===== src/rtl/q_gate_pipe_pkg.sv =====
// rtl/q_gate_pipe_pkg.sv - shared types and elaboration helpers for the pipelined gate unit
package q_gate_pkg;

    // Gate select encoding as carried on in_op
    typedef enum logic [2:0] {
        OP_I    = 3'd0,
        OP_X    = 3'd1,
        OP_Z    = 3'd2,
        OP_H    = 3'd3,
        OP_S    = 3'd4,
        OP_T    = 3'd5,
        OP_Y    = 3'd6,
        OP_RSVD = 3'd7
    } op_e;

    // Default-geometry beat record (16-bit amplitudes, 8-bit tag)
    localparam int BEAT_W     = 16;
    localparam int BEAT_TAG_W = 8;

    typedef struct packed {
        logic signed [BEAT_W-1:0]     a_re;
        logic signed [BEAT_W-1:0]     a_im;
        logic signed [BEAT_W-1:0]     b_re;
        logic signed [BEAT_W-1:0]     b_im;
        logic        [BEAT_TAG_W-1:0] tag;
        op_e                          op;
    } beat_t;

    // round(2^frac / sqrt(2)) == round(sqrt(2^(2*frac-1))), done with an integer square root
    function automatic int inv_sqrt2_const(input int frac);
        longint n;
        longint r;
        longint cand;
        n = longint'(1) << (2 * frac - 1);
        r = 0;
        for (int i = 31; i >= 0; i--) begin
            cand = r | (longint'(1) << i);
            if (cand * cand <= n) begin
                r = cand;
            end
        end
        // round to nearest: bump when (r + 0.5)^2 <= n
        if (4 * r * r + 4 * r + 1 <= 4 * n) begin
            r = r + longint'(1);
        end
        return int'(r);
    endfunction

    // Value produced when the most negative amplitude is negated (clamped positive bound)
    function automatic int sat_neg(input int width);
        return (1 << (width - 1)) - 1;
    endfunction

endpackage


===== src/rtl/q_gate_pipe_if.sv =====
// rtl/q_gate_pipe_if.sv - input/output handshake bundle for the gate unit
interface q_gate_pipe_if #(
    parameter int WIDTH = 16,
    parameter int TAG_W = 8
);
    logic                    in_valid;
    logic                    in_ready;
    logic [2:0]              in_op;
    logic [TAG_W-1:0]        in_tag;
    logic signed [WIDTH-1:0] in_a_re;
    logic signed [WIDTH-1:0] in_a_im;
    logic signed [WIDTH-1:0] in_b_re;
    logic signed [WIDTH-1:0] in_b_im;

    logic                    out_valid;
    logic                    out_ready;
    logic signed [WIDTH-1:0] out_a_re;
    logic signed [WIDTH-1:0] out_a_im;
    logic signed [WIDTH-1:0] out_b_re;
    logic signed [WIDTH-1:0] out_b_im;
    logic [TAG_W-1:0]        out_tag;
    logic                    out_sat;
    logic                    out_err;

    modport master (
        output in_valid, in_op, in_tag, in_a_re, in_a_im, in_b_re, in_b_im, out_ready,
        input  in_ready, out_valid, out_a_re, out_a_im, out_b_re, out_b_im,
               out_tag, out_sat, out_err
    );

    modport slave (
        input  in_valid, in_op, in_tag, in_a_re, in_a_im, in_b_re, in_b_im, out_ready,
        output in_ready, out_valid, out_a_re, out_a_im, out_b_re, out_b_im,
               out_tag, out_sat, out_err
    );
endinterface


===== src/rtl/q_gate_pipe_scale_rs.sv =====
// rtl/q_gate_pipe_scale_rs.sv - per-component scale, round-half-up and saturate (S2/S3)
module q_scale_rs
    import q_gate_pkg::*;
#(
    parameter int WIDTH = 16,
    parameter int FRAC  = 12,
    parameter int KW    = FRAC + 2
) (
    input  logic                    clk,
    input  logic                    rst_n,
    input  logic                    en,
    input  logic signed [WIDTH:0]   v_i,
    input  logic                    scale_i,
    input  logic signed [KW-1:0]    k_i,
    output logic signed [WIDTH-1:0] res_o,
    output logic                    sat_o
);
    localparam int PW = WIDTH + 1 + KW;

    localparam logic signed [PW:0] HALF = (PW+1)'(1) <<< (FRAC - 1);
    localparam logic signed [PW:0] MAXV = (PW+1)'(sat_neg(WIDTH));
    localparam logic signed [PW:0] MINV = -MAXV - (PW+1)'(1);

    logic signed [PW-1:0]    prod_d;
    logic signed [PW-1:0]    prod_q;
    logic signed [PW:0]      sum_w;
    logic signed [PW:0]      shr_w;
    logic signed [WIDTH-1:0] res_d;
    logic signed [WIDTH-1:0] res_q;
    logic                    sat_d;
    logic                    sat_q;

    // Unscaled ops shift up by FRAC so the shared rounder returns them unchanged
    always_comb begin
        prod_d = PW'(v_i) <<< FRAC;
        if (scale_i) begin
            prod_d = PW'(v_i) * PW'(k_i);
        end
    end

    // S2: full-precision product register
    always_ff @(posedge clk) begin
        if (en) begin
            prod_q <= prod_d;
        end
    end

    // Round half up (add half LSB, arithmetic shift) then clamp into WIDTH
    always_comb begin
        sum_w = (PW+1)'(prod_q) + HALF;
        shr_w = sum_w >>> FRAC;
        res_d = shr_w[WIDTH-1:0];
        sat_d = 1'b0;
        if (shr_w > MAXV) begin
            res_d = MAXV[WIDTH-1:0];
            sat_d = 1'b1;
        end else if (shr_w < MINV) begin
            res_d = MINV[WIDTH-1:0];
            sat_d = 1'b1;
        end
    end

    // S3: result register; sat flag cleared by reset so it never leaks stale state
    always_ff @(posedge clk) begin
        if (!rst_n) begin
            sat_q <= 1'b0;
        end else if (en) begin
            res_q <= res_d;
            sat_q <= sat_d;
        end
    end

    assign res_o = res_q;
    assign sat_o = sat_q;
endmodule


===== src/rtl/q_gate_pipe.sv =====
// rtl/q_gate_pipe.sv - three-stage single-qubit gate unit with valid/ready flow control
module q_gate_pipe
    import q_gate_pkg::*;
#(
    parameter int WIDTH = 16,
    parameter int FRAC  = 12,
    parameter int TAG_W = 8
) (
    input logic           clk,
    input logic           rst_n,
    q_gate_pipe_if.slave  bus
);
    localparam int KW = FRAC + 2;
    localparam logic signed [KW-1:0] K = KW'(inv_sqrt2_const(FRAC));

    logic en;

    logic v1_q, v2_q, v3_q;
    logic err3_q;

    logic signed [WIDTH:0] ar, ai, br, bi;
    logic signed [WIDTH:0] s1_d [4];
    logic [3:0]            sc_d;
    logic                  err_d;

    logic signed [WIDTH:0] s1_q [4];
    logic [3:0]            sc_q;
    logic [TAG_W-1:0]      tag1_q, tag2_q, tag3_q;
    logic                  err1_q, err2_q;

    logic signed [WIDTH-1:0] res [4];
    logic [3:0]              sat;

    // One enable for the whole pipe: advance whenever the output slot is free or draining
    assign en           = ~v3_q | bus.out_ready;
    assign bus.in_ready = en;

    assign ar = {bus.in_a_re[WIDTH-1], bus.in_a_re};
    assign ai = {bus.in_a_im[WIDTH-1], bus.in_a_im};
    assign br = {bus.in_b_re[WIDTH-1], bus.in_b_re};
    assign bi = {bus.in_b_im[WIDTH-1], bus.in_b_im};

    // S1 operand permutation and add/sub; the extra bit holds sums and -(-2^(W-1))
    always_comb begin
        s1_d[0] = ar;
        s1_d[1] = ai;
        s1_d[2] = br;
        s1_d[3] = bi;
        sc_d    = 4'b0000;
        err_d   = 1'b0;
        case (op_e'(bus.in_op))
            OP_I: ;
            OP_X: begin
                s1_d[0] = br;
                s1_d[1] = bi;
                s1_d[2] = ar;
                s1_d[3] = ai;
            end
            OP_Z: begin
                s1_d[2] = -br;
                s1_d[3] = -bi;
            end
            OP_H: begin
                s1_d[0] = ar + br;
                s1_d[1] = ai + bi;
                s1_d[2] = ar - br;
                s1_d[3] = ai - bi;
                sc_d    = 4'b1111;
            end
            OP_S: begin
                s1_d[2] = -bi;
                s1_d[3] = br;
            end
            OP_T: begin
                s1_d[2] = br - bi;
                s1_d[3] = br + bi;
                sc_d    = 4'b1100;
            end
            OP_Y: begin
                s1_d[0] = bi;
                s1_d[1] = -br;
                s1_d[2] = -ai;
                s1_d[3] = ar;
            end
            OP_RSVD: err_d = 1'b1;
            default: ;
        endcase
    end

    // Stage-valid chain and output error flag; the only state that reset clears
    always_ff @(posedge clk) begin
        if (!rst_n) begin
            v1_q   <= 1'b0;
            v2_q   <= 1'b0;
            v3_q   <= 1'b0;
            err3_q <= 1'b0;
        end else if (en) begin
            v1_q   <= bus.in_valid;
            v2_q   <= v1_q;
            v3_q   <= v2_q;
            err3_q <= err2_q;
        end
    end

    // S1 operand registers plus sideband capture
    always_ff @(posedge clk) begin
        if (en) begin
            s1_q   <= s1_d;
            sc_q   <= sc_d;
            tag1_q <= bus.in_tag;
            err1_q <= err_d;
        end
    end

    // Sideband travels alongside the S2/S3 data registers inside the scalers
    always_ff @(posedge clk) begin
        if (en) begin
            tag2_q <= tag1_q;
            err2_q <= err1_q;
            tag3_q <= tag2_q;
        end
    end

    for (genvar g = 0; g < 4; g++) begin : g_scale
        q_scale_rs #(
            .WIDTH (WIDTH),
            .FRAC  (FRAC),
            .KW    (KW)
        ) u_scale (
            .clk     (clk),
            .rst_n   (rst_n),
            .en      (en),
            .v_i     (s1_q[g]),
            .scale_i (sc_q[g]),
            .k_i     (K),
            .res_o   (res[g]),
            .sat_o   (sat[g])
        );
    end

    assign bus.out_valid = v3_q;
    assign bus.out_a_re  = res[0];
    assign bus.out_a_im  = res[1];
    assign bus.out_b_re  = res[2];
    assign bus.out_b_im  = res[3];
    assign bus.out_tag   = tag3_q;
    // Bubbles carry stale data through the scalers, so flags are qualified by valid
    assign bus.out_sat   = v3_q & (|sat);
    assign bus.out_err   = v3_q & err3_q;
endmodule


===== src/flat_wrapper.sv =====
// flat-port wrapper written by rule: the top's interface ports become plain ports
module q_gate_pipe_flat import q_gate_pkg::*;
#(
    parameter int WIDTH = 16,
    parameter int FRAC  = 12,
    parameter int TAG_W = 8
)
  (clk, rst_n, bus_in_valid, bus_in_op, bus_in_tag, bus_in_a_re, bus_in_a_im, bus_in_b_re, bus_in_b_im, bus_out_ready, bus_in_ready, bus_out_valid, bus_out_a_re, bus_out_a_im, bus_out_b_re, bus_out_b_im, bus_out_tag, bus_out_sat, bus_out_err);
  q_gate_pipe_if #(.WIDTH(WIDTH), .TAG_W(TAG_W)) bus_i ();
  input logic clk;
  input logic rst_n;
  input wire logic [$bits(bus_i.in_valid)-1:0] bus_in_valid;
  input wire logic [$bits(bus_i.in_op)-1:0] bus_in_op;
  input wire logic [$bits(bus_i.in_tag)-1:0] bus_in_tag;
  input wire logic [$bits(bus_i.in_a_re)-1:0] bus_in_a_re;
  input wire logic [$bits(bus_i.in_a_im)-1:0] bus_in_a_im;
  input wire logic [$bits(bus_i.in_b_re)-1:0] bus_in_b_re;
  input wire logic [$bits(bus_i.in_b_im)-1:0] bus_in_b_im;
  input wire logic [$bits(bus_i.out_ready)-1:0] bus_out_ready;
  output wire logic [$bits(bus_i.in_ready)-1:0] bus_in_ready;
  output wire logic [$bits(bus_i.out_valid)-1:0] bus_out_valid;
  output wire logic [$bits(bus_i.out_a_re)-1:0] bus_out_a_re;
  output wire logic [$bits(bus_i.out_a_im)-1:0] bus_out_a_im;
  output wire logic [$bits(bus_i.out_b_re)-1:0] bus_out_b_re;
  output wire logic [$bits(bus_i.out_b_im)-1:0] bus_out_b_im;
  output wire logic [$bits(bus_i.out_tag)-1:0] bus_out_tag;
  output wire logic [$bits(bus_i.out_sat)-1:0] bus_out_sat;
  output wire logic [$bits(bus_i.out_err)-1:0] bus_out_err;
  assign bus_i.in_valid = bus_in_valid;
  assign bus_i.in_op = bus_in_op;
  assign bus_i.in_tag = bus_in_tag;
  assign bus_i.in_a_re = bus_in_a_re;
  assign bus_i.in_a_im = bus_in_a_im;
  assign bus_i.in_b_re = bus_in_b_re;
  assign bus_i.in_b_im = bus_in_b_im;
  assign bus_i.out_ready = bus_out_ready;
  assign bus_in_ready = bus_i.in_ready;
  assign bus_out_valid = bus_i.out_valid;
  assign bus_out_a_re = bus_i.out_a_re;
  assign bus_out_a_im = bus_i.out_a_im;
  assign bus_out_b_re = bus_i.out_b_re;
  assign bus_out_b_im = bus_i.out_b_im;
  assign bus_out_tag = bus_i.out_tag;
  assign bus_out_sat = bus_i.out_sat;
  assign bus_out_err = bus_i.out_err;
  q_gate_pipe #(.WIDTH(WIDTH), .FRAC(FRAC), .TAG_W(TAG_W)) u_core (.clk(clk), .rst_n(rst_n), .bus(bus_i));
endmodule

===== config.mk =====
export PLATFORM = ihp-sg13g2
export DESIGN_NAME = q_gate_pipe_flat
export DESIGN_NICKNAME = d
export VERILOG_FILES = /design/src/rtl/q_gate_pipe_pkg.sv /design/src/rtl/q_gate_pipe_if.sv /design/src/rtl/q_gate_pipe_scale_rs.sv /design/src/rtl/q_gate_pipe.sv /design/src/flat_wrapper.sv
export SDC_FILE = /design/constraint.sdc
export NUM_CORES = 1
export LEC_CHECK = 0
export BUFFER_PORTS_ARGS = -buffer_cell sg13g2_buf_4
export CORE_ASPECT_RATIO = 0.8
export CORE_UTILIZATION = 40
export CTS_CLUSTER_DIAMETER = 80
export DETAILED_ROUTE_END_ITERATION = 10
export SETUP_SLACK_MARGIN = 0.4
export SLEW_MARGIN = 5
export SYNTH_ARGS = -nofsm -noshare
export SYNTH_HDL_FRONTEND = slang
export SYNTH_SLANG_ARGS = --single-unit

===== constraint.sdc =====
create_clock -name clk -period 4.5 [get_ports clk]
set_input_delay 0.675 -clock clk [delete_from_list [all_inputs] [get_ports clk]]
set_output_delay 0.675 -clock clk [all_outputs]
set_load 0.005 [all_outputs]

Yosys cells after proc, flatten, opt, wreduce, memory -nomap -nowiden

Index checks and enable logic that the tools add are counted.

Bits in registers: 294
Input port bits: 79

Add/sub/neg operators: 13
$mul: 4
Order comparisons: 8
Eq/ne operators: 7
Multiplexer cells: 20
Bitwise operators: 4
Reductions and logical operators: 2

Operators with widths:

| cell                                                                               | number |
|---|---|
| 34-bit case mux with 6 select lines                                                | 1 |
| 31-bit by 13-bit adder with 32-bit output (second input constant)                  | 4 |
| 31-bit 2-to-1 mux                                                                  | 4 |
| 17-bit by 9-bit multiplier with 26-bit output (second input constant)              | 4 |
| 34-bit case mux with 3 select lines                                                | 1 |
| 20-bit by 16-bit greater-than comparator with 1-bit output (second input constant) | 4 |
| 20-bit by 16-bit < comparator with 1-bit output (second input constant)            | 4 |
| 16-bit 2-to-1 mux                                                                  | 4 |
| 16-bit by 16-bit adder with 17-bit output                                          | 3 |
| 16-bit negation with 17-bit output                                                 | 3 |
| 16-bit by 16-bit subtractor with 17-bit output                                     | 3 |
| 3-bit == test (second input constant)                                              | 4 |
| 1-bit 2-to-1 mux                                                                   | 9 |
| 4-bit case mux with 2 select lines                                                 | 1 |
| 3-bit by 2-bit == test with 1-bit output (second input constant)                   | 2 |
| 4-bit OR reduction                                                                 | 1 |
| 3-bit by 1-bit == test with 1-bit output (second input constant)                   | 1 |
| 1-bit AND                                                                          | 2 |
| 2-bit AND reduction                                                                | 1 |
| 1-bit inverter                                                                     | 1 |
| 1-bit bitwise OR                                                                   | 1 |

Depth between registers and ports, before layout

Depth in word-level cells: 4
Mapped depth: 30

Cells and area by module

A second synthesis with hierarchy kept.

Cell total of the unflattened synthesis: 11,501
Area total of the unflattened synthesis: 126,009.9 µm²

By module, submodules not included:

| module      | instances | cells an instance | area each (µm²) |
|---|---|---|---|
| q_scale_rs  | 4         | 2,463             | 26,515.0 |
| q_gate_pipe | 1         | 1,649             | 19,950.1 |

Worst setup path after synthesis

OpenSTA, ideal clock, no wires.

Path kind: input to register
From: input bus_in_b_im[0]
To: register u_core.s1_q[31] in the netlist's numbering
Setup time: 125 ps
Arrival: 3,310 ps
Data required time: 4,375 ps
Setup slack: 1,065 ps
Stages: 30
Buffers on the path: 11
Path through: buf_2 -> buf_4 -> nor3_1 -> and2_1 -> buf_2 -> and2_1 -> buf_2 -> and2_1 -> buf_2 -> and2_1 -> buf_1 -> and2_1 -> buf_2 -> and2_1 -> buf_1 -> nand2_1 -> buf_2 -> nor2_1 -> nand2b_1 -> buf_2 -> or2_1 -> buf_4 -> nor2_1 -> xnor2_1 -> a221oi_1 -> o21ai_1 -> a221oi_1 -> o21ai_1 -> o21ai_1 -> o21ai_1

Word-level cells in the longest chain between the ends: 2
Elaborated cells between the ends (all ways): 3

RTL lines:

| item                                                                                                        | RTL line                             | RTL |
|---|---|---|
| start, declared                                                                                             | flat_wrapper.sv:18                   | `input wire logic [$bits(bus_i.in_b_im)-1:0] bus_in_b_im;` |
| 16-bit by 16-bit subtractor with 17-bit output / 16-bit negation with 17-bit output (equally long branches) | q_gate_pipe.sv:75, q_gate_pipe.sv:71 |  |
| 34-bit case mux with 6 select lines *                                                                       | q_gate_pipe.sv:51                    | `case (op_e'(bus.in_op))` |
| end signal, assigned                                                                                        | q_gate_pipe.sv:108                   | `s1_q <= s1_d;` |
| end, declared                                                                                               | q_gate_pipe.sv:26                    | `logic signed [WIDTH:0] s1_q [4];` |

Mark *: on every way between the ends. The rest lies on a longest branch, timed or not.
A chain may end at the register's enable or synchronous reset.

Worst setup path after layout

From: register u_core.s1_q[21] in the netlist's numbering
To: register u_core.g_scale[2].u_scale.prod_q[26]

Word-level cells in the longest chain between the ends: 2

RTL lines:

| item                                          | RTL line                   | RTL |
|---|---|---|
| 17-bit by 9-bit multiplier with 26-bit output | q_gate_pipe_scale_rs.sv:37 | `prod_d = PW'(v_i) * PW'(k_i);` |
| 31-bit 2-to-1 mux                             | q_gate_pipe_scale_rs.sv:36 | `if (scale_i) begin` |
| end signal, assigned                          | q_gate_pipe_scale_rs.sv:44 | `prod_q <= prod_d;` |
| end, declared                                 | q_gate_pipe_scale_rs.sv:25 | `logic signed [PW-1:0] prod_q;` |

No other way between the ends.

==> key figures <==
STA
  • Hold Vio Cnt, Final: 0
  • Min cycle time layout: 3.83 ns
  • Maximum clock frequency: 0.261 GHz
  • Pins over their fanout limit: 0
  • Final Skew: 0.0100 ns
  • Setup violators final: 0
  • RSZ-0062 raised after global routing: true
  • Final hold slack: 0.284 ns
  • Worst-margin pin slew: 0.671 ns
  • Pins Over Slew Limit: 0
  • Period Utilization, post-route: 85.1%
  • Max transition margin: 73.2%
  • Setup TNS: 0 ns

Routing
  • Residual DRC: 0
  • Routed vias/inst: 6.29
  • Drt first-iter violations: 1,765
  • 1st-pass router iterations: 5
  • Wirelength, routed: 127 mm
  • Vias: 30,900
  • Post-route ant nets: 0
  • Routed len/inst: 25.8 um

Floorplan
  • # IOs: 155
  • # Taps: 0
  • Die W: 449 um
  • Die H: 367 um
  • Initial core utilization: 40.4%
  • Die area: 0.165 mm^2
  • Row cnt: 87
  • Core Area: 0.136 mm^2

Synth
  • Synthesized area per cell: 11.8 um^2
  • Cell variety after synth: 39
  • Dominant synthesized flop cell: dfrbpq_1
  • Ys Warns: 1
  • Sequential-to-total area share from yosys stat: 21.4%
  • Synthesized flop and latch total: 240
  • Synth Cell Area: 0.0549 mm^2
  • Syn Inst Count: 4,638

Clocking
  • CTS Root Cell: buf_16
  • Inserted Clock Buffers: 44
  • Post-CTS Setup Inserts: 0
  • Skew-Pair Late Insertion Delay: 0.28 ns
  • Clock Pin Slew Worst Setup and Hold Paths: 0.02 ns
  • Post_cts resized: 0
  • CTS H-tree lvls: 3
  • CTS hold repair buffers: 0
  • Clk sinks: 240
  • CTS tree: done
  • Clock Tree Buf Depth: 3

Pwr
  • Switch share: 39.9%
  • Logic pwr share: 57.6%
  • Net switching power: 0.00610 W
  • VDD IR max: 24,300 uV
  • Pleak: 5040 nW
  • Power Internal: 0.00918 W
  • Sequential fraction of design power: 25.9%
  • Power Dens Cells: 256 mW/mm^2
  • Clock network fraction of total power: 16.5%

Global routing
  • Number of global-route vias before repair: 30,400
  • Total track usage: 9.74%
  • Antenna violations before repair: 0
  • First-pass GRT wire length: 196 mm
  • Largest net degree at the start of global routing: 9
  • GR Overflow Total: 0

Layout
  • Layout cell share with drive strength beyond 1: 4.78%
  • Finished Layout Cells: 4,914
  • Most frequent cells in the layout: 618 x o21ai_1, 517 x nand2_1, 514 x xnor2_1
  • Ant. Diodes: 0
  • Final Util: 43.8%
  • Most common cell after layout, fill and taps aside: o21ai_1
  • Layout area overhead: 8.43%
  • Final nets: 4,976
  • Filler Cell Count: 8,687

Setup path
  • Crit start category: flop
  • Crit path max fanout: 8
  • CP Class: flop to flop
  • Worst setup EP type: flop
  • WP data required: 4.63 ns
  • Critical path arrival: 3.96 ns

Placement
  • Gpl congestion: 0.510
  • Port buffer count: 154
  • Hpwl dp: 104 mm
  • Placed insts: 4,841

Job
  • Max cap viols: 0

Hold path
  • Worst Hold Class: flop to flop

Outcome
  • Status: completed
flip-flops by register name, indices dropped and copies added (netlist names):
register / count
u_core.tag2_q: 8
u_core.v2_q: 1
u_core.v1_q: 1
u_core.g_scale.u_scale.prod_q: 72
u_core.tag1_q: 8
u_core.g_scale.u_scale.sat_o: 4
u_core.g_scale.u_scale.res_o: 64
u_core.s1_q: 68
u_core.bus.out_tag: 8
u_core.err1_q: 1
u_core.bus.out_valid: 1
u_core.err3_q: 1
u_core.err2_q: 1
u_core.sc_q: 2
worst paths after layout:
kind,start,endpoint,slack [ns],cells after the start
setup reg to reg,u_core.s1_q[21],u_core.g_scale[2].u_scale.prod_q[26],0.67,24
hold reg to reg,u_core.g_scale[3].u_scale.res_o[3],u_core.g_scale[3].u_scale.res_o[3],0.28,2
setup / recovery,u_core.s1_q[21],u_core.g_scale[2].u_scale.prod_q[26],0.67,24
hold / removal,u_core.g_scale[3].u_scale.res_o[3],u_core.g_scale[3].u_scale.res_o[3],0.28,2
final cells by class:
class                           instances  area, um^2  area share, %
Clock buffer                           55        2430           4.08
Clock inverter                          8        56.2         0.0944
Inverter                              205        1120           1.87
Multi-Input combinational cell       3640       37500           63.0
Sequential cell                       240       11800           19.7
Tie cell                              240        1740           2.92
Timing Repair Buffer                  526        4940           8.30
power groups by stage:
stage	Combinational (W)	Sequential [W]	Clock [W]
6_report	0.00880	0.00396	0.00252
5_1_grt	0.00975	0.00403	0.00265
4_1_cts	0.00867	0.00397	0.00255
3_5_place_dp	0.00863	0.00399	0
3_3_place_gp	0.00847	0.00398	0
2_1_floorplan	0.00743	0.00379	0
routing by layer:
metal   routed length [um]  GRT usage (%)  part of all wire, %  up-vias
Metal3               62200           17.6                   49      835
Metal4                4910          0.235                  3.9       16
Metal1                   -              -                    -    16000
Metal5                  98              0                0.077        -
Metal2               59700           21.4                   47    14100
worst max-delay path, stage by stage, from the launching register on:
cell      delay [ns]
dfrbpq_1        0.19
buf_1           0.17
buf_1           0.21
nand2_1         0.19
xor2_1          0.16
xnor2_1         0.19
a21oi_1         0.12
mux2_1          0.13
o21ai_1         0.16
xnor2_1         0.19
o21ai_1         0.08
a221oi_1        0.16
buf_2           0.14
a21o_1          0.12
a221oi_1        0.11
o21ai_1         0.13
a221oi_1        0.14
a21oi_1         0.14
nor2b_2         0.07
o21ai_1         0.22
nand3_1         0.17
a21oi_2         0.12
xnor2_1         0.12
o21ai_1         0.09
a221oi_1        0.16
cells by family after synthesis:
logic type	after synthesis	synth area share, %
other cells	1	0.0132
flops	240	21.4
mux	80	2.64
compound gates	1370	24.9
simple gates	1490	22.3
buf+inv	757	10.3
xor+xnor	700	18.5
stage by stage:
step           area, um^2  setup WS (ns)  total power (W)
3_5_place_dp        57000          0.508           0.0126
2_1_floorplan       56700           1.06           0.0112
6_report            59600          0.672           0.0153
4_1_cts             59500          0.489           0.0152
3_3_place_gp        57000          0.642           0.0124
5_1_grt             59600          0.351           0.0164
cell usage after synthesis (all sizes together) (5+ instances only):
library cell	number	area (um^2)
o21ai	618	5610
buf	552	4530
nand2	518	3760
xnor2	514	7460
nor2	402	2920
a21oi	390	3570
dfrbpq	240	11800
inv	205	1120
xor2	186	2700
a22oi	159	1720
a221oi	112	1630
nor3	92	849
a21o	91	1160
nand2b	88	798
nand3	87	789
and2	83	753
mux2	80	1450
nor2b	62	566
or2	57	517
and3	30	381
nand4	23	250
nor4	15	207
or3	13	165
nand3b	12	152
or4	5	74.4
(Power assumes the default switching activity.)
